Note: the PDK is modified. The flow below ran on ASAP7 with modified .lib files, in which the cells' delays, pin capacitances and power were randomly rescaled. The results are therefore not those of the original ASAP7. The other PDK files (.lef, .gds, wire RC) are unchanged.

File: src/rtl/prog_freq_divider_if.sv
`default_nettype none
// ---------------------------------------------------------------------------
// prog_freq_divider_if : control/status bundle of the programmable divider
// Rev 1.0
// ---------------------------------------------------------------------------
interface prog_freq_divider_if #(
  parameter int WIDTH = 8
);
  logic             en;
  logic [WIDTH-1:0] div_ratio;
  logic             div_mode;
  logic             div_load;
  logic             clk_out;
  logic             tc;
  logic [WIDTH-1:0] count;
  logic [WIDTH-1:0] active_div;
  logic             active_mode;
  logic             div_pend;

  modport master (
    output en, div_ratio, div_mode, div_load,
    input  clk_out, tc, count, active_div, active_mode, div_pend
  );

  modport slave (
    input  en, div_ratio, div_mode, div_load,
    output clk_out, tc, count, active_div, active_mode, div_pend
  );
endinterface
`default_nettype wire

File: src/rtl/prog_freq_divider.sv
`default_nettype none
// ---------------------------------------------------------------------------
// prog_freq_divider : runtime-programmable integer divider, glitch-free retune
// Rev 1.0
// ---------------------------------------------------------------------------
module prog_freq_divider #(
  parameter int WIDTH       = 8,
  parameter int DEFAULT_DIV = 8
) (
  input  wire logic          clk,
  input  wire logic          rstn,
  prog_freq_divider_if.slave bus
);

  localparam logic [WIDTH-1:0] c_default_div = WIDTH'(DEFAULT_DIV);
  localparam logic [WIDTH-1:0] c_one         = WIDTH'(1);
  localparam logic [WIDTH-1:0] c_two         = WIDTH'(2);

  logic [WIDTH-1:0] count_q, count_d;
  logic [WIDTH-1:0] active_div_q, active_div_d;
  logic             active_mode_q, active_mode_d;
  logic [WIDTH-1:0] shadow_div_q, shadow_div_d;
  logic             shadow_mode_q, shadow_mode_d;
  logic             pend_q, pend_d;
  logic             clk_out_q, clk_out_d;

  logic             w_tc;
  logic [WIDTH-1:0] w_ratio;
  logic [WIDTH-1:0] w_half;

  always_comb begin
    w_tc          = bus.en && (count_q == (active_div_q - c_one));
    w_ratio       = (bus.div_ratio < c_two) ? c_two : bus.div_ratio;
    count_d       = count_q;
    active_div_d  = active_div_q;
    active_mode_d = active_mode_q;
    shadow_div_d  = shadow_div_q;
    shadow_mode_d = shadow_mode_q;
    pend_d        = pend_q;
    clk_out_d     = clk_out_q;

    if (w_tc) begin
      // Period boundary: a coincident load bypasses the shadow stage.
      count_d = '0;
      if (bus.div_load) begin
        active_div_d  = w_ratio;
        active_mode_d = bus.div_mode;
        shadow_div_d  = w_ratio;
        shadow_mode_d = bus.div_mode;
        pend_d        = 1'b0;
      end else if (pend_q) begin
        active_div_d  = shadow_div_q;
        active_mode_d = shadow_mode_q;
        pend_d        = 1'b0;
      end
    end else begin
      if (bus.en) begin
        count_d = count_q + c_one;
      end
      if (bus.div_load) begin
        shadow_div_d  = w_ratio;
        shadow_mode_d = bus.div_mode;
        pend_d        = 1'b1;
      end
    end

    // ceil(N/2) without needing an extra bit for N+1.
    w_half = (active_div_d >> 1) + {{(WIDTH-1){1'b0}}, active_div_d[0]};
    if (bus.en) begin
      clk_out_d = active_mode_d ? (count_d == (active_div_d - c_one))
                                : (count_d < w_half);
    end
  end

  always_ff @(posedge clk or negedge rstn) begin
    if (!rstn) begin
      count_q       <= '0;
      active_div_q  <= c_default_div;
      active_mode_q <= 1'b0;
      shadow_div_q  <= c_default_div;
      shadow_mode_q <= 1'b0;
      pend_q        <= 1'b0;
      clk_out_q     <= 1'b1;
    end else begin
      count_q       <= count_d;
      active_div_q  <= active_div_d;
      active_mode_q <= active_mode_d;
      shadow_div_q  <= shadow_div_d;
      shadow_mode_q <= shadow_mode_d;
      pend_q        <= pend_d;
      clk_out_q     <= clk_out_d;
    end
  end

  assign bus.tc          = w_tc;
  assign bus.clk_out     = clk_out_q;
  assign bus.count       = count_q;
  assign bus.active_div  = active_div_q;
  assign bus.active_mode = active_mode_q;
  assign bus.div_pend    = pend_q;

endmodule
`default_nettype wire
File: src/flat_wrapper.sv
// flat-port wrapper written by rule: the top's interface ports become plain ports
module prog_freq_divider_flat 
#(
  parameter int WIDTH       = 8,
  parameter int DEFAULT_DIV = 8
)
  (clk, rstn, bus_en, bus_div_ratio, bus_div_mode, bus_div_load, bus_clk_out, bus_tc, bus_count, bus_active_div, bus_active_mode, bus_div_pend);
  prog_freq_divider_if #(.WIDTH(WIDTH)) bus_i ();
  input  wire logic clk;
  input  wire logic rstn;
  input wire logic [$bits(bus_i.en)-1:0] bus_en;
  input wire logic [$bits(bus_i.div_ratio)-1:0] bus_div_ratio;
  input wire logic [$bits(bus_i.div_mode)-1:0] bus_div_mode;
  input wire logic [$bits(bus_i.div_load)-1:0] bus_div_load;
  output wire logic [$bits(bus_i.clk_out)-1:0] bus_clk_out;
  output wire logic [$bits(bus_i.tc)-1:0] bus_tc;
  output wire logic [$bits(bus_i.count)-1:0] bus_count;
  output wire logic [$bits(bus_i.active_div)-1:0] bus_active_div;
  output wire logic [$bits(bus_i.active_mode)-1:0] bus_active_mode;
  output wire logic [$bits(bus_i.div_pend)-1:0] bus_div_pend;
  assign bus_i.en = bus_en;
  assign bus_i.div_ratio = bus_div_ratio;
  assign bus_i.div_mode = bus_div_mode;
  assign bus_i.div_load = bus_div_load;
  assign bus_clk_out = bus_i.clk_out;
  assign bus_tc = bus_i.tc;
  assign bus_count = bus_i.count;
  assign bus_active_div = bus_i.active_div;
  assign bus_active_mode = bus_i.active_mode;
  assign bus_div_pend = bus_i.div_pend;
  prog_freq_divider #(.WIDTH(WIDTH), .DEFAULT_DIV(DEFAULT_DIV)) u_core (.clk(clk), .rstn(rstn), .bus(bus_i));
endmodule
File: config.mk
export PLATFORM = asap7
export DESIGN_NAME = prog_freq_divider_flat
export DESIGN_NICKNAME = d
export VERILOG_FILES = /design/src/rtl/prog_freq_divider_if.sv /design/src/rtl/prog_freq_divider.sv /design/src/flat_wrapper.sv
export SDC_FILE = /design/constraint.sdc
export NUM_CORES = 1
export LEC_CHECK = 0
export BC_NLDM_LIB_FILES = /design/modified/asap7sc7p5t_AO_RVT_FF_nldm_211120.lib /design/modified/asap7sc7p5t_INVBUF_RVT_FF_nldm_220122.lib /design/modified/asap7sc7p5t_OA_RVT_FF_nldm_211120.lib /design/modified/asap7sc7p5t_SIMPLE_RVT_FF_nldm_211120.lib /design/modified/asap7sc7p5t_SEQ_RVT_FF_nldm_220123.lib
export BUFFER_PORTS_ARGS = -buffer_cell BUFx4_ASAP7_75t_R
export CORE_MARGIN = 1.5
export CORE_UTILIZATION = 30
export CORNER = BC
export DETAILED_ROUTE_END_ITERATION = 8
export PLACE_DENSITY = 0.6
export SKIP_LAST_GASP = 1
export SYNTH_ARGS = -nofsm -noshare
export SYNTH_HDL_FRONTEND = slang
export SYNTH_SLANG_ARGS = --single-unit
File: constraint.sdc
# times in ps, capacitances in fF
create_clock -name clk -period 630 [get_ports clk]
set_input_delay 0 -clock clk [delete_from_list [all_inputs] [get_ports clk]]
set_output_delay 0 -clock clk [all_outputs]
set_load 5 [all_outputs]
File: asap7_excerpts/config.mk
# From asap7/config.mk (excerpt)
# The design's config.mk overrides what is set with ?=.
export DONT_USE_CELLS          = *x1p*_ASAP7* *xp*_ASAP7*
export DONT_USE_CELLS          += SDF* ICG*
export MIN_ROUTING_LAYER       ?= M2
export MIN_CLK_ROUTING_LAYER   ?= M4
export MAX_ROUTING_LAYER       ?= M7
File: asap7_excerpts/tech.lef
# From asap7/lef/asap7_tech_1x_201209.lef (excerpt)
LAYER M2
  TYPE ROUTING ;
  DIRECTION HORIZONTAL ;
  WIDTH 0.018 ;
  PITCH 0.045 0.036 ;
END M2
LAYER M3
  TYPE ROUTING ;
  DIRECTION VERTICAL ;
  PITCH 0.036 ;
  WIDTH 0.018 ;
END M3
LAYER M4
  TYPE ROUTING ;
  DIRECTION HORIZONTAL ;
  PITCH 0.048 ;
  WIDTH 0.024 ;
END M4
LAYER M5
  TYPE ROUTING ;
  DIRECTION VERTICAL ;
  PITCH 0.048 ;
  WIDTH 0.024 ;
END M5
LAYER M6
  TYPE ROUTING ;
  DIRECTION HORIZONTAL ;
  PITCH 0.064 ;
  WIDTH 0.032 ;
END M6
LAYER M7
  TYPE ROUTING ;
  DIRECTION VERTICAL ;
  PITCH 0.064 ;
  WIDTH 0.032 ;
  TYPE ROUTING ;
  DIRECTION VERTICAL ;
END M7
# From asap7/lef/asap7sc7p5t_28_R_1x_220121a.lef (excerpt)
SITE asap7sc7p5t
  CLASS CORE ;
  SIZE 0.054 BY 0.270 ;
END asap7sc7p5t
File: asap7_excerpts/setRC.tcl
# From asap7/setRC.tcl (excerpt)
# kohm/um and fF/um, for estimates until the routed wires are extracted.
set_layer_rc -layer M2 -resistance 4.62311E-02 -capacitance 1.84542E-01
set_layer_rc -layer M3 -resistance 3.63251E-02 -capacitance 1.53955E-01
set_layer_rc -layer M4 -resistance 2.03083E-02 -capacitance 1.89434E-01
set_layer_rc -layer M5 -resistance 1.93005E-02 -capacitance 1.71593E-01
set_layer_rc -layer M6 -resistance 1.18619E-02 -capacitance 1.76146E-01
set_layer_rc -layer M7 -resistance 1.25311E-02 -capacitance 1.47030E-01
set_wire_rc -signal -resistance 3.23151E-02 -capacitance 1.73323E-01
set_wire_rc -clock -resistance 5.13971E-02 -capacitance 1.44549E-01
File: asap7_excerpts/modified/cells.lib
/* modified .lib (not the original values) */
/* An excerpt, not the whole library; the values are the modified ones that the flow read. It holds,
   for a selection of cell families, the type with the most instances after synthesis (run 1). It
   also covers part of the worst setup path after layout (run 1). Some of that path's arcs have
   their delay table, with only the index points near the path's slews and loads. Of an arc's
   conditions, only those that set its delay on the path are kept. The other tables are samples, cut
   to their first index points. All files have the units and conditions of the first. Other cells,
   attributes and tables are omitted. */
/* /design/modified/asap7sc7p5t_AO_RVT_FF_nldm_211120.lib (modified) */
library (asap7sc7p5t_AO_RVT_FF_nldm_211120) {
  delay_model : table_lookup;
  capacitive_load_unit (1,ff);
  leakage_power_unit : "1pW";
  time_unit : "1ps";
  voltage_unit : "1V";
  nom_voltage : 0.77;
  lu_table_template (delay_template_7x7_x1) {
    variable_1 : input_net_transition;
    variable_2 : total_output_net_capacitance;
  }
  cell (AO21x1_ASAP7_75t_R) {
    area : 0.08748;
    leakage_power () {
      value : 105.799;
    }
    pin (Y) {
      direction : output;
      function : "(A1 * A2) + (B)";
    }
    pin (A1) {
      direction : input;
      capacitance : 0.558007;
    }
    pin (A2) {
      direction : input;
      capacitance : 0.570756;
    }
    pin (B) {
      direction : input;
      capacitance : 0.571017;
    }
  }
  cell (AO221x1_ASAP7_75t_R) {
    area : 0.1458;
    pin (Y) {
      direction : output;
      function : "(A1 * A2) + (B1 * B2) + (C)";
      timing () {
        related_pin : "C";
        timing_sense : positive_unate;
        timing_type : combinational;
        when : "(A1 * !A2 * !B1 * !B2)";
        cell_rise (delay_template_7x7_x1) {
          index_1 ("10, 20, 40");
          index_2 ("0.72, 1.44, 2.88");
          values ( \
            "19.7963, 22.7261, 27.9956", \
            "23.4415, 26.3657, 31.6517", \
            "28.6437, 31.6538, 37.0112" \
          );
        }
      }
    }
    pin (A1) {
      direction : input;
      capacitance : 0.471958;
    }
    pin (A2) {
      direction : input;
      capacitance : 0.441191;
    }
    pin (B1) {
      direction : input;
      capacitance : 0.513392;
    }
    pin (B2) {
      direction : input;
      capacitance : 0.483827;
    }
    pin (C) {
      direction : input;
      capacitance : 0.480971;
    }
  }
}
/* /design/modified/asap7sc7p5t_INVBUF_RVT_FF_nldm_220122.lib (modified) */
library (asap7sc7p5t_INVBUF_RVT_FF_nldm_211120) {
  lu_table_template (delay_template_7x7_x1) {
    variable_1 : input_net_transition;
    variable_2 : total_output_net_capacitance;
  }
  power_lut_template (power_template_7x7_x1) {
    variable_1 : input_transition_time;
    variable_2 : total_output_net_capacitance;
  }
  cell (BUFx2_ASAP7_75t_R) {
    area : 0.0729;
    leakage_power () {
      value : 76.5412;
    }
    pin (Y) {
      direction : output;
      function : "A";
      timing () {
        related_pin : "A";
        timing_sense : positive_unate;
        timing_type : combinational;
        cell_rise (delay_template_7x7_x1) {
          index_1 ("5, 10, 20");
          index_2 ("1.44, 2.88, 5.76");
          values ( \
            "18.4795, 21.81, 27.7155", \
            "20.7, 24.0219, 29.9311", \
            "24.6351, 27.9363, 33.8305" \
          );
        }
      }
    }
    pin (A) {
      direction : input;
      capacitance : 0.478945;
    }
  }
  cell (INVx1_ASAP7_75t_R) {
    area : 0.04374;
    leakage_power () {
      value : 43.0534;
    }
    pin (Y) {
      direction : output;
      function : "!A";
      internal_power () {
        related_pin : "A";
        rise_power (power_template_7x7_x1) {
          index_1 ("5, 10");
          index_2 ("0.72, 1.44, 2.88");
          values ( \
            "0.151431, 0.15596, 0.159676", \
            "0.145802, 0.148527, 0.151286" \
          );
        }
      }
    }
    pin (A) {
      direction : input;
      capacitance : 0.724739;
    }
  }
  cell (INVx5_ASAP7_75t_R) {
    area : 0.10206;
    pin (Y) {
      direction : output;
      function : "!A";
      timing () {
        related_pin : "A";
        timing_sense : negative_unate;
        timing_type : combinational;
        cell_rise (delay_template_7x7_x1) {
          index_1 ("40, 80");
          index_2 ("5.76, 11.52");
          values ( \
            "19.8917, 27.7426", \
            "26.6411, 37.2973" \
          );
        }
      }
    }
    pin (A) {
      direction : input;
      capacitance : 3.42213;
    }
  }
}
/* /design/modified/asap7sc7p5t_OA_RVT_FF_nldm_211120.lib (modified) */
library (asap7sc7p5t_OA_RVT_FF_nldm_211120) {
  lu_table_template (delay_template_7x7_x1) {
    variable_1 : input_net_transition;
    variable_2 : total_output_net_capacitance;
  }
  cell (OA21x2_ASAP7_75t_R) {
    area : 0.10206;
    leakage_power () {
      value : 104.186;
    }
    pin (Y) {
      direction : output;
      function : "(A1 * B) + (A2 * B)";
    }
    pin (A1) {
      direction : input;
      capacitance : 0.426666;
    }
    pin (A2) {
      direction : input;
      capacitance : 0.447458;
    }
    pin (B) {
      direction : input;
      capacitance : 0.439061;
    }
  }
  cell (OA22x2_ASAP7_75t_R) {
    area : 0.1458;
    pin (Y) {
      direction : output;
      function : "(A1 * B1) + (A1 * B2) + (A2 * B1) + (A2 * B2)";
      timing () {
        related_pin : "B1";
        timing_sense : positive_unate;
        timing_type : combinational;
        when : "(A1 * !A2 * !B2)";
        cell_rise (delay_template_7x7_x1) {
          index_1 ("5, 10");
          index_2 ("1.44, 2.88");
          values ( \
            "18.7155, 21.5449", \
            "19.8283, 22.6736" \
          );
        }
      }
    }
    pin (A1) {
      direction : input;
      capacitance : 0.421462;
    }
    pin (A2) {
      direction : input;
      capacitance : 0.448218;
    }
    pin (B1) {
      direction : input;
      capacitance : 0.38861;
    }
    pin (B2) {
      direction : input;
      capacitance : 0.426562;
    }
  }
}
/* /design/modified/asap7sc7p5t_SIMPLE_RVT_FF_nldm_211120.lib (modified) */
library (asap7sc7p5t_SIMPLE_RVT_FF_nldm_250407) {
  lu_table_template (delay_template_7x7) {
    variable_1 : input_net_transition;
    variable_2 : total_output_net_capacitance;
  }
  power_lut_template (power_template_7x7) {
    variable_1 : input_transition_time;
    variable_2 : total_output_net_capacitance;
  }
  cell (AND3x1_ASAP7_75t_R) {
    area : 0.08748;
    cell_leakage_power : 71.5754;
    leakage_power () {
      value : 71.5754;
    }
    pin (Y) {
      direction : output;
      function : "(A * B * C)";
      timing () {
        related_pin : "A";
        timing_sense : positive_unate;
        timing_type : combinational;
        cell_rise (delay_template_7x7) {
          index_1 ("40, 80, 160");
          index_2 ("0.72, 1.44, 2.88");
          values ( \
            "28.6096, 31.8459, 37.4694", \
            "34.556, 37.8257, 43.3898", \
            "42.8814, 46.353, 52.028" \
          );
        }
      }
    }
    pin (A) {
      direction : input;
      capacitance : 0.516124;
    }
    pin (B) {
      direction : input;
      capacitance : 0.483833;
    }
    pin (C) {
      direction : input;
      capacitance : 0.509879;
    }
  }
  cell (MAJx2_ASAP7_75t_R) {
    area : 0.13122;
    cell_leakage_power : 136.354;
    leakage_power () {
      value : 136.354;
    }
    pin (Y) {
      direction : output;
      function : "(A * B) + (A * C) + (B * C)";
      timing () {
        related_pin : "A";
        timing_sense : positive_unate;
        timing_type : combinational;
        cell_rise (delay_template_7x7) {
          index_1 ("5, 10");
          index_2 ("1.44, 2.88");
          values ( \
            "13.5641, 15.6626", \
            "14.743, 16.8383" \
          );
        }
      }
    }
    pin (A) {
      direction : input;
      capacitance : 0.580878;
    }
    pin (B) {
      direction : input;
      capacitance : 1.10062;
    }
    pin (C) {
      direction : input;
      capacitance : 0.947813;
    }
  }
  cell (NAND2x1_ASAP7_75t_R) {
    area : 0.08748;
    cell_leakage_power : 90.5483;
    leakage_power () {
      value : 90.5483;
    }
    pin (Y) {
      direction : output;
      function : "(!A) + (!B)";
      timing () {
        related_pin : "A";
        timing_sense : negative_unate;
        timing_type : combinational;
        cell_rise (delay_template_7x7) {
          index_1 ("5, 10, 20");
          index_2 ("0.72, 1.44, 2.88");
          values ( \
            "6.2815, 7.90333, 11.0559", \
            "7.60912, 9.24064, 12.4147", \
            "9.95838, 11.8996, 15.1988" \
          );
        }
      }
    }
    pin (A) {
      direction : input;
      capacitance : 0.841604;
    }
    pin (B) {
      direction : input;
      capacitance : 0.842829;
    }
  }
  cell (NOR2x1_ASAP7_75t_R) {
    area : 0.08748;
    cell_leakage_power : 39.4507;
    leakage_power () {
      value : 39.4507;
    }
    pin (Y) {
      direction : output;
      function : "(!A * !B)";
    }
    pin (A) {
      direction : input;
      capacitance : 0.904235;
    }
    pin (B) {
      direction : input;
      capacitance : 0.916478;
    }
  }
  cell (NOR3x1_ASAP7_75t_R) {
    area : 0.16038;
    pin (Y) {
      direction : output;
      function : "(!A * !B * !C)";
      timing () {
        related_pin : "C";
        timing_sense : negative_unate;
        timing_type : combinational;
        cell_fall (delay_template_7x7) {
          index_1 ("5, 10, 20");
          index_2 ("1.44, 2.88");
          values ( \
            "13.4892, 17.7417", \
            "15.2792, 19.5512", \
            "18.9651, 23.2995" \
          );
        }
      }
    }
    pin (A) {
      direction : input;
      capacitance : 1.19124;
    }
    pin (B) {
      direction : input;
      capacitance : 1.15909;
    }
    pin (C) {
      direction : input;
      capacitance : 1.12648;
    }
  }
  cell (OR3x1_ASAP7_75t_R) {
    area : 0.08748;
    cell_leakage_power : 107.026;
    leakage_power () {
      value : 107.026;
    }
    pin (Y) {
      direction : output;
      function : "(A) + (B) + (C)";
    }
    pin (A) {
      direction : input;
      capacitance : 0.666769;
    }
    pin (B) {
      direction : input;
      capacitance : 0.625451;
    }
    pin (C) {
      direction : input;
      capacitance : 0.659193;
    }
  }
  cell (OR4x2_ASAP7_75t_R) {
    area : 0.11664;
    pin (Y) {
      direction : output;
      function : "(A) + (B) + (C) + (D)";
      timing () {
        related_pin : "B";
        timing_sense : positive_unate;
        timing_type : combinational;
        cell_fall (delay_template_7x7) {
          index_1 ("20, 40");
          index_2 ("5.76, 11.52, 23.04");
          values ( \
            "32.7521, 39.5419, 51.2536", \
            "36.254, 43.0712, 54.7862" \
          );
        }
      }
    }
    pin (A) {
      direction : input;
      capacitance : 0.670092;
    }
    pin (B) {
      direction : input;
      capacitance : 0.626249;
    }
    pin (C) {
      direction : input;
      capacitance : 0.623917;
    }
    pin (D) {
      direction : input;
      capacitance : 0.642309;
    }
  }
  cell (TIEHIx1_ASAP7_75t_R) {
    area : 0.04374;
    cell_leakage_power : 0.908088;
    leakage_power () {
      value : 0.908088;
    }
    pin (H) {
      direction : output;
      function : "1";
    }
  }
  cell (XNOR2x2_ASAP7_75t_R) {
    area : 0.16038;
    cell_leakage_power : 265.508;
    leakage_power () {
      value : 265.508;
    }
    pin (Y) {
      direction : output;
      function : "(A * B) + (!A * !B)";
      timing () {
        related_pin : "B";
        timing_sense : negative_unate;
        timing_type : combinational;
        when : "!A";
        cell_fall (delay_template_7x7) {
          index_1 ("20, 40, 80");
          index_2 ("1.44, 2.88, 5.76");
          values ( \
            "39.292, 42.971, 49.0202", \
            "43.0449, 46.6902, 52.6874", \
            "48.2983, 51.9161, 57.9384" \
          );
        }
      }
      internal_power () {
        related_pin : "B";
        rise_power (power_template_7x7) {
          index_1 ("5, 10");
          index_2 ("1.44, 2.88");
          values ( \
            "1.61439, 1.63986", \
            "1.59897, 1.62292" \
          );
        }
      }
    }
    pin (A) {
      direction : input;
      capacitance : 0.876614;
    }
    pin (B) {
      direction : input;
      capacitance : 0.821615;
    }
  }
}
/* /design/modified/asap7sc7p5t_SEQ_RVT_FF_nldm_220123.lib (modified) */
library (asap7sc7p5t_SEQ_RVT_FF_nldm_220123) {
  lu_table_template (delay_template_7x7) {
    variable_1 : input_net_transition;
    variable_2 : total_output_net_capacitance;
  }
  power_lut_template (passive_power_template_7x1) {
    variable_1 : input_transition_time;
  }
  cell (DFFASRHQNx1_ASAP7_75t_R) {
    area : 0.37908;
    leakage_power () {
      value : 251.686;
    }
    pin (QN) {
      direction : output;
      function : "IQN";
      timing () {
        related_pin : "CLK";
        timing_sense : non_unate;
        timing_type : rising_edge;
        cell_rise (delay_template_7x7) {
          index_1 ("20, 40, 80, 160");
          index_2 ("2.88, 5.76, 11.52");
          values ( \
            "56.606, 67.4465, 85.9196", \
            "61.0057, 71.8454, 90.311", \
            "66.7698, 77.6029, 96.0784", \
            "74.2146, 85.0547, 103.484" \
          );
        }
      }
    }
    pin (CLK) {
      direction : input;
      capacitance : 0.367301;
      internal_power () {
        when : "(!D * !RESETN * !SETN * !QN)";
        rise_power (passive_power_template_7x1) {
          index_1 ("5, 10, 20");
          values ( \
            "0.31443, 0.30988, 0.305474" \
          );
        }
      }
    }
    pin (D) {
      direction : input;
      capacitance : 0.455103;
    }
    pin (RESETN) {
      direction : input;
      capacitance : 0.586124;
    }
    pin (SETN) {
      direction : input;
      capacitance : 0.850056;
    }
    ff (IQN,IQNN) {
      clear : "!SETN";
      clocked_on : "CLK";
      next_state : "!D";
      preset : "!RESETN";
    }
  }
}
The following results are with the modified .lib, not the original.
==> Word level (Yosys, flattened, before mapping) <==
Cells that the tools add are included.
{ "word_totals": {"reg_bits": 28, "inputBits": 13, "wordCells": 29} }
{ "op_classes": {"addsub": 4, "n_lt_le_gt_ge": 2, "eq_ne": 2, "muxes": 12, "reduce_logical": 2} }
{ "op_table": {"columns": ["op", "count"], "rows": [
  ["$mux W8", 6],
  ["$eq A8 B8 Y1", 2],
  ["$sub A8 B1 Y8 const B", 2],
  ["$add A7 B1 Y8", 1],
  ["$add A8 B1 Y8 const B", 1],
  ["$lt A8 B2 Y1 const B", 1],
  ["$lt A8 B8 Y1", 1],
  ["$mux W1", 6],
  ["$reduce_bool A2 Y1", 1],
  ["$logic_and A1 B1 Y1", 1]
]} }

==> Longest topological paths before layout <==
Gate-level depths: netlist (run 1).
{ "depth": {"ltp_word": 7, "mapped_depth": 17, "ltp_nobuf": 14} }

==> Least setup slack after synthesis (run 1) <==
OpenSTA, ideal clock, no wires.
{ "synth_path": {"kind": "reg-to-reg", "from": "register u_core.active_div_q[2] (netlist: u_core.bus.active_div[2])", "to": "register u_core.clk_out_q (netlist: u_core.bus.clk_out)", "setup_ps": 5.6, "t_arrival_ps": 455.6, "setup_slack_ps": 168.8, "stages_incl_launch_ff": 17, "path_buffers": 3, "cell_sequence": "DFFASRHQNx1 BUFx6f AND4x2 AND5x1 NOR3x1 OR4x2 INVx5 AO22x1 BUFx3 AND3x1 AND5x2 AND2x2 OAI21x1 AO221x1 OA211x2 OA22x2 BUFx6f"} }
{ "synth_via": {"elab_chain_cells": 7, "elab_cells_between_ends": 13} }
{ "synth_lines": {"columns": ["element", "line_no", "source"], "rows": [
  ["start: declaration", "prog_freq_divider.sv:20", "logic [WIDTH-1:0] active_div_q, active_div_d;"],
  ["start signal: assignment", "prog_freq_divider.sv:78", "active_div_q <= c_default_div;"],
  ["start signal: assignment", "prog_freq_divider.sv:86", "active_div_q <= active_div_d;"],
  ["$sub A8 B1 Y8 *", "prog_freq_divider.sv:32", "w_tc = bus.en && (count_q == (active_div_q - c_one));"],
  ["$eq A8 B8 Y1 *", "prog_freq_divider.sv:32", null],
  ["$logic_and A1 B1 Y1 *", "prog_freq_divider.sv:32", null],
  ["$mux W8 *", "prog_freq_divider.sv:42", "if (w_tc) begin"],
  ["net u_core.active_div_d[1]", "prog_freq_divider.sv:20", null],
  ["$add A7 B1 Y8 / $sub A8 B1 Y8 (equally long branches)", "prog_freq_divider.sv:68, prog_freq_divider.sv:70", null],
  ["$lt A8 B8 Y1 / $eq A8 B8 Y1 (equally long branches)", "prog_freq_divider.sv:71, prog_freq_divider.sv:70", null],
  ["$mux W1 *", "prog_freq_divider.sv:70", "clk_out_d = active_mode_d ? (count_d == (active_div_d - c_one))"],
  ["end signal: assignment", "prog_freq_divider.sv:91", "clk_out_q <= clk_out_d;"],
  ["end: declaration", "prog_freq_divider.sv:25", "logic clk_out_q, clk_out_d;"]
]} }
The timed path passes the listed nets; every way through them passes the cells marked *.
A chain may end at the register's enable or synchronous reset.

==> Worst setup path in the final report (run 1) <==
{ "layout_path": {"from": "register u_core.active_div_q[0] (netlist: u_core.bus.active_div[0])", "to": "register u_core.clk_out_q (netlist: u_core.bus.clk_out)"} }
{ "layout_via": {"elab_chain_cells": 7, "elab_cells_between_ends": 13} }
{ "layout_lines": {"columns": ["element", "line_no"], "rows": [
  ["$sub A8 B1 Y8", "prog_freq_divider.sv:32"],
  ["$eq A8 B8 Y1", "prog_freq_divider.sv:32"],
  ["$logic_and A1 B1 Y1", "prog_freq_divider.sv:32"],
  ["$mux W8", "prog_freq_divider.sv:42"],
  ["$add A7 B1 Y8 / $sub A8 B1 Y8 (equally long branches)", "prog_freq_divider.sv:68, prog_freq_divider.sv:70"],
  ["$lt A8 B8 Y1 / $eq A8 B8 Y1 (equally long branches)", "prog_freq_divider.sv:71, prog_freq_divider.sv:70"],
  ["$mux W1 *", "prog_freq_divider.sv:70"]
]} }
Mark *: on every way between the ends. The rest lies on a longest branch, timed or not.

==> The excerpt's cells in the synthesized netlist (run 1) <==
{ "synth_cells_by_type": {"columns": ["cell_type", "count", "area_um2"], "rows": [
  ["INVx1", 37, 1.618],
  ["DFFASRHQNx1", 28, 10.614],
  ["XNOR2x2", 22, 3.528],
  ["AND3x1", 17, 1.487],
  ["NAND2x1", 13, 1.137],
  ["OR3x1", 12, 1.050],
  ["BUFx2", 12, 0.875],
  ["AO21x1", 11, 0.962],
  ["NOR2x1", 10, 0.875],
  ["OA21x2", 9, 0.919],
  ["AO221x1", 5, 0.729],
  ["MAJx2", 3, 0.394],
  ["NOR3x1", 1, 0.160],
  ["OA22x2", 1, 0.146],
  ["OR4x2", 1, 0.117],
  ["INVx5", 1, 0.102],
  ["TIEHIx1", 1, 0.044],
  ["other types (25)", 69, 8.588],
  ["all cells", 253, 33.344]
]} }

==> Worst setup path after layout (run 1), arc by arc <==
Loads are pin plus wire capacitance. Wire resistance can move a delay away from a plain table lookup.
{ "layout_launch": {"kind": "reg-to-reg", "launch_clock_arrival_ps": 53.0} }
{ "layout_path_arcs": {"columns": ["cell_type", "pins", "edges", "input_wire_delay_ps", "in_slew_ps", "load_cap_fF", "arc_delay_ps", "out_arrival_ps"], "rows": [
  ["DFFASRHQNx1", "CLK -> QN", "rise -> rise", 0.0, 44.0, 5.22, 70.2, 123.2],
  ["AND4x2", "B -> Y", "rise -> rise", 0.3, 47.0, 4.38, 47.6, 171.2],
  ["AND5x1", "D -> Y", "rise -> rise", 0.8, 27.5, 1.19, 40.8, 212.7],
  ["NOR3x1", "C -> Y", "rise -> fall", 0.1, 18.7, 1.50, 18.7, 231.5],
  ["OR4x2", "B -> Y", "fall -> fall", 0.1, 20.8, 17.12, 43.7, 275.3],
  ["INVx5", "A -> Y", "fall -> rise", 1.9, 44.3, 10.28, 25.6, 302.8],
  ["AO22x1", "B1 -> Y", "rise -> rise", 1.4, 37.8, 0.59, 25.3, 329.6],
  ["AO221x1", "B1 -> Y", "rise -> rise", 0.0, 12.1, 6.52, 46.5, 376.1],
  ["AND3x1", "A -> Y", "rise -> rise", 1.2, 59.0, 1.99, 36.7, 414.0],
  ["XNOR2x2", "B -> Y", "rise -> fall", 0.1, 21.5, 1.70, 40.2, 454.4],
  ["OAI22x1", "B1 -> Y", "fall -> rise", 0.1, 15.3, 0.55, 12.1, 466.5],
  ["AO221x1", "C -> Y", "rise -> rise", 0.0, 17.8, 0.34, 21.1, 487.7],
  ["OA211x2", "B -> Y", "rise -> rise", 0.0, 9.8, 0.42, 21.0, 508.7],
  ["OA22x2", "B1 -> Y", "rise -> rise", 0.0, 7.9, 0.50, 17.5, 526.2]
]} }
{ "layout_path_end": {"t_arrival_ps": 526.2, "required_ps": 674.5, "setup_slack_ps": 148.2} }

The following results are with the modified .lib, not the original.
==> impl_results.md, run 1 <==
* Status: finished, violations left
* Failing checks: hold timing
* Clk slew on worst S/H paths at approximately 45 ps
* Area of the mapped netlist at 33.34 sq um
* CTS sink count at 28
* Global-route wire length before repair at between 1 and 1.5 mm
* Die Height at 13.54 um
* Synthesis-to-layout area growth at 20.12%
* Starting density of the core at 0.3086
* Routed wire length at 719 um
* Setup Skew at just over 4 ps
* HP Class: in2async
* Clock latency on the worst-skew pair at about 53 ps
* Cells after Synth at approximately 250
* Remaining global-route overflow at 0
* R2r startpoint: u_core.bus.active_div[0]
* Final worst-path cycle share at 0.7647
* CP Capture Type: register
* Remaining DRCs at 0
* Post-synth top cells: INVx1, DFFASRHQNx1, XNOR2x2, AND3x1, NAND2x1
* Final setup fails at 0
* M4 routed WL at 48 um
* Share of async-settable or async-resettable flops after synthesis at 1.000
* Post-synthesis sequential area ratio at 0.3183
* Vias in the first global route at around 2.3k
* Post-CTS setup buffer count at 0
* Most common cell in the netlist: INVx1
* Crit Path Max Fanout at 18
* Critical-path top delay cell: DFFASRHQNx1
* Max-slew violations at 0
* Post-DP HPWL at between 500 and 600 um
* CORE AREA at approximately 110 sq um
* Largest net degree at the start of global routing at 29
* All-layer global routing usage at 0.04795
* Synthesis Warnings at 1
* FF-to-FF setup slack at 148 ps
* CTS tree: built
* Critical path class: reg2reg
* Reg2reg path depth at 13
* Worst reg2reg path endpoint: u_core.bus.clk_out
* LEAKAGE at between 20 and 30 nW
* DR vias at about 2.5k
* Relative slew slack at 0.6544
* Post-route M2 wirelength at roughly 290 um
* CP arrival at about 530 ps
* Full die area at between 150 and 200 sq um
* Root Buffer: BUFx2
* Row count at 38
* Top cell type's share of synthesized area at 0.3183
* Wire per inst at around 1.8 um
* M3 Wirelength at roughly 350 um
* Initial drt markers at 65
* CTS buffer count at 3
* Fill cells at 530
* Final WS setup at about 150 ps
* Final hold slack at -1.828 ps
* Final Cell Area at about 40 sq um
* Power Dens Cells at around 11000 nW/um^2
* Port Buffers at 32
* Setup TNS at 0 ps
* Power Total at between 0.4 and 0.5 mW
* Crit path cell chain: AND4x2 -> AND5x1 -> NOR3x1 -> OR4x2 -> INVx5 -> AO22x1 -> AO221x1 -> AND3x1 -> XNOR2x2 -> OAI22x1 -> AO221x1 -> OA211x2 -> OA22x2
* Synth area leaders: DFFASRHQNx1, XNOR2x2, INVx1, AND3x1, NAND2x1
* Gp weighted congestion at between 0.5 and 0.6
* Synth Register Bits at 28
* Non-filler cells, final at approximately 400
* First drt pass iteration count at 4
* Ant. Diodes at 0
* Multi-input gate area at between 15 and 20 sq um
* Placed Cells at ~370
* Setup WS pre-CTS at 156.0 ps
* F_max at between 2000 and 2500 MHz
* # IOs at 33
* DP Area at 38.17 sq um
* Required time worst endpoint at around 670 ps
* H-Tree Depth at 1
* Via/cell ratio at about 6.3
* Cell type with the largest total area after synthesis: DFFASRHQNx1
* Register Area at ~11 sq um
* Tmin final at approximately 480 ps
* CP Launch Type: register
* RSZ-0062 raised after global routing: no
* Synth unique cells at between 40 and 50
* Crit path largest cell delay at 70 ps
* Final ANT Viol Nets at 0
* Least-Margin Pin Slew at 110.6 ps
* Main flop type after synthesis: DFFASRHQNx1
* Fin. Hold Viols at 5
* CP dominant cell by count: AO221x1
* Core Util, Final at 0.3707
* Clock Path Buffers at 2
* Mean Syn Cell Area at between 0.1 and 0.15 sq um
* Share of cells above drive strength 1 at 0.3793
* VDD IR max at about 5.3 mV
* Max_cap viols at 0
* Die Span X at about 14 um
* Final nets at about 330
timing repair:
action                                  CTS  global route
hold buffers                             20             2
gates resized for setup                   0             0
hold endpoints to repair                 41             2
endpoints found under the setup margin    0             0
kinds of logic after synthesis:
logic type      after synthesis  share of synthesized area
other cells                   1                   0.001312
fa+ha+maj                     3                    0.01181
buf+inv                      58                     0.1084
compound gates               50                     0.1784
xor+xnor                     28                     0.1355
simple gates                 85                     0.2462
flops                        28                     0.3183
critical path: cells and delay by family, from the launching register on:
family,cells,cell delay [ps]
simple gates,5,187
xor+xnor,1,40
compound gates,6,144
buf+inv,1,26
flops,1,70
cell type report:
| class | count | share of cell area |
|---|---|---|
| tie cells | 28 | 0.03058 |
| inverters | 39 | 0.04441 |
| clock buffers | 3 | 0.005460 |
| flip-flops and latches | 28 | 0.2650 |
| multi-input cells | 166 | 0.4762 |
| well taps | 76 | 0.05533 |
| clock inverters | 1 | 0.001456 |
| repair buffers | 54 | 0.1216 |
registers in the layout, indices dropped and copies added, names as in the netlist:
name / count
u_core.bus.active_div: 8
u_core.shadow_div_q: 8
u_core.bus.count: 8
u_core.bus.active_mode: 1
u_core.shadow_mode_q: 1
u_core.bus.div_pend: 1
u_core.bus.clk_out: 1
layout by cell type (no fill, tap or decap), types with 2 or more instances in the layout:
cell type / instances
AOI21x1: 2
AO32x1: 3
NAND3x1: 3
XOR2x2: 4
AND5x1: 2
TIEHIx1: 28
NOR2x1: 10
AO22x1: 5
AND2x2: 11
NAND2x1: 13
BUFx4: 32
OA21x2: 9
INVx2: 2
BUFx2: 25
OR4x1: 4
AO221x1: 5
AND4x1: 3
OR3x1: 12
OR5x1: 2
XNOR2x2: 22
XNOR2x1: 2
MAJx2: 3
AO21x1: 11
OA211x2: 3
INVx1: 37
OAI21x1: 6
OR2x2: 4
AND3x1: 17
DFFASRHQNx1: 28
power by group:
part	internal [mW]	switching (mW)
combinational	0.185	0.140
clock	0.00838	0.0180
sequential	0.0837	0.0246
worst max path at each step:
stage / to / start / slack, ps / cells past startpoint
3_3_place_gp: u_core.bus.clk_out / u_core.bus.active_div[0] / 160 / 13
6_report: u_core.bus.clk_out / u_core.bus.active_div[0] / 148 / 13
4_1_cts: u_core.bus.clk_out / u_core.bus.active_div[0] / 152 / 13
3_5_place_dp: u_core.bus.clk_out / u_core.bus.active_div[0] / 156 / 13
5_1_grt: u_core.bus.clk_out / u_core.bus.active_div[0] / 136 / 13
2_1_floorplan: u_core.bus.clk_out / u_core.bus.active_div[2] / 169 / 16
routing by layer:
metal,track usage,up-vias,share of wire
M7,0,-,0
M6,0,0,0
M5,0.01348,0,0.043
M4,0.01006,28,0.067
M3,0.09810,126,0.49
M2,0.1107,1379,0.40
M1,-,950,-
Note: power is estimated with default switching activity, not from simulation.
==> run 2, diff against run 1 <==
==> constraint.sdc (replaced) <==
# times in ps, capacitances in fF
create_clock -name clk -period 470 [get_ports clk]
set_input_delay 0 -clock clk [delete_from_list [all_inputs] [get_ports clk]]
set_output_delay 0 -clock clk [all_outputs]
set_load 5 [all_outputs]
The following results are with the modified .lib, not the original.
==> impl_results.md, run 2 (synthesized netlist as in run 1, its figures left out) <==
* Synthesis-to-layout area growth at 22.74%
* Max_cap viols at 0
* Most common cell after layout, fill and taps aside: INVx1
* Power Total at around 0.63 mW
* DR vias at roughly 2.5k
* RSZ-0062 raised after global routing: no
* Clock Path Buffers at 2
* Least-Margin Pin Slew at around 110 ps
* Final setup fails at 0
* Critical-path top delay cell: DFFASRHQNx1
* CP arrival at approximately 510 ps
* Final worst-path cycle share at 0.9743
* Setup TNS at 0 ps
* Starting density of the core at 0.3086
* Post-DP HPWL at between 500 and 600 um
* Full die area at 183.4 sq um
* Status: finished clean
* Tmin final at ~460 ps
* Die Span X at 13.54 um
* Share of cells above drive strength 1 at 0.4043
* Crit path depth at 13
* Critical path class: reg2reg
* CP Launch Type: register
* Largest net degree at the start of global routing at 29
* Final nets at between 300 and 400
* Reg2reg path depth at 13
* CP Capture Type: register
* CTS tree: built
* First drt pass iteration count at 4
* Remaining DRCs at 0
* CTS sink count at 28
* Clk slew on worst S/H paths at 44 ps
* CORE AREA at around 110 sq um
* Clock latency on the worst-skew pair at about 54 ps
* VDD IR max at 4.635 mV
* Max-slew violations at 0
* CP delay by family, top: simple AND/OR/NAND/NOR gates
* Via/cell ratio at around 6.3
* Ant. Diodes at 0
* Vias in the first global route at between 2k and 2.5k
* HP Class: in2async
* Post-route M2 wirelength at 298 um
* Power Dens Cells at 15350 nW/um^2
* CP dominant cell by count: AO221x1
* # IOs at 33
* Required time worst endpoint at between 500 and 600 ps
* Crit path largest cell delay at between 60 and 70 ps
* Post-CTS setup buffer count at 0
* Wire per inst at approximately 1.9 um
* Relative slew slack at 0.6622
* LEAKAGE at around 30 nW
* All-layer global routing usage at 0.04994
* FF-to-FF setup slack at between 10 and 15 ps
* Root Buffer: BUFx2
* Port Buffers at 32
* Row count at 38
* Bufs and invs on worst path at 1
* Global-route wire length before repair at 1.171 mm
* Fin. Hold Viols at 0
* Final ANT Viol Nets at 0
* M4 routed WL at a little over 50 um
* Crit Path Max Fanout at 14
* Most frequent cells in the layout: INVx1, BUFx4, DFFASRHQNx1, TIEHIx1, BUFx2
* Die Height at 13.54 um
* Routed wire length at roughly 760 um
* Setup Skew at around 5.0 ps
* CTS buffer count at 3
* H-Tree Depth at 1
* F_max at 2184 MHz
* Initial drt markers at 58
* M3 Wirelength at around 370 um
* Remaining global-route overflow at 0
* Gp weighted congestion at approximately 0.56
* Crit path cell chain: AND4x2 -> AND5x1 -> NOR3x1 -> OR4x2 -> BUFx3 -> OA21x2 -> AO221x1 -> AND5x2 -> MAJx2 -> OR3x1 -> AO221x1 -> OA211x2 -> OA22x2
-- run 2: layout make-up --
| cell class | instances | area, sq um |
|---|---|---|
| inverters | 39 | 1.779 |
| fillers | 529 | 67.11 |
| multi-input cells | 166 | 19.10 |
| repair buffers | 64 | 5.715 |
| clock buffers | 3 | 0.2187 |
| flip-flops and latches | 28 | 10.61 |
| clock inverters | 1 | 0.05832 |
| tie cells | 28 | 1.225 |
| well taps | 76 | 2.216 |
-- run 2: path summary, 6_finish.rpt --
kind	startpoint	to
max	u_core.bus.active_div[0]	u_core.bus.clk_out
min	rstn	u_core.shadow_div_q[2]
max reg2reg	u_core.bus.active_div[0]	u_core.bus.clk_out
min reg2reg	u_core.shadow_div_q[4]	u_core.shadow_div_q[4]
max in group asynchronous	rstn	u_core.bus.active_div[3]
min in group clk	bus_div_ratio[1]	u_core.shadow_div_q[1]
-- run 2: metal layers --
layer	vias up	share of wire	GRT usage
M4	24	0.067	0.01071
M6	0	0	0
M5	0	0.048	0.01707
M3	132	0.49	0.1016
M1	970	-	-
M7	-	0	0
M2	1420	0.39	0.1132
-- run 2: worst reg2reg max path, delay by kind of cell (launching register included) --
kind	cells	stage delay [ps]
AO/OA/AOI/OAI	5	146
adder cells (fa/ha/maj)	1	17
buffers and inverters	1	39
flip-flops	1	65
AND/OR/NAND/NOR	6	193
-- run 2: per-stage QoR --
step | utilization | hold slack [ps] | area [sq um] | worst slack [ps] | std cells
6_report | 0.3788 | 0.06183 | 40.93 | 12.07 | 405
5_1_grt | 0.3788 | 1.152 | 40.93 | 0.6118 | 405
4_1_cts | 0.3772 | 0.2070 | 40.75 | 12.73 | 403
3_5_place_dp | 0.3598 | 17.84 | 38.87 | 18.51 | 377
3_3_place_gp | 0.3598 | 17.56 | 38.87 | 22.62 | 377
2_1_floorplan | - | -28.89 | 34.53 | 8.798 | 280
-- run 2: power breakdown --
| group | switching (mW) | total (mW) | internal, mW | leakage (nW) |
|---|---|---|---|---|
| combinational | 0.194 | 0.451 | 0.257 | 25.0 |
| sequential | 0.0299 | 0.142 | 0.112 | 4.32 |
| clock | 0.0238 | 0.0350 | 0.0112 | 0.158 |
| total | 0.248 | 0.628 | 0.380 | 29.5 |
-- run 2: repair_timing --
action                                  CTS  global route
gates resized for setup                   0             2
endpoints found under the setup margin    0             1
hold buffers                             22             2
endpoints found under the hold margin    41             2
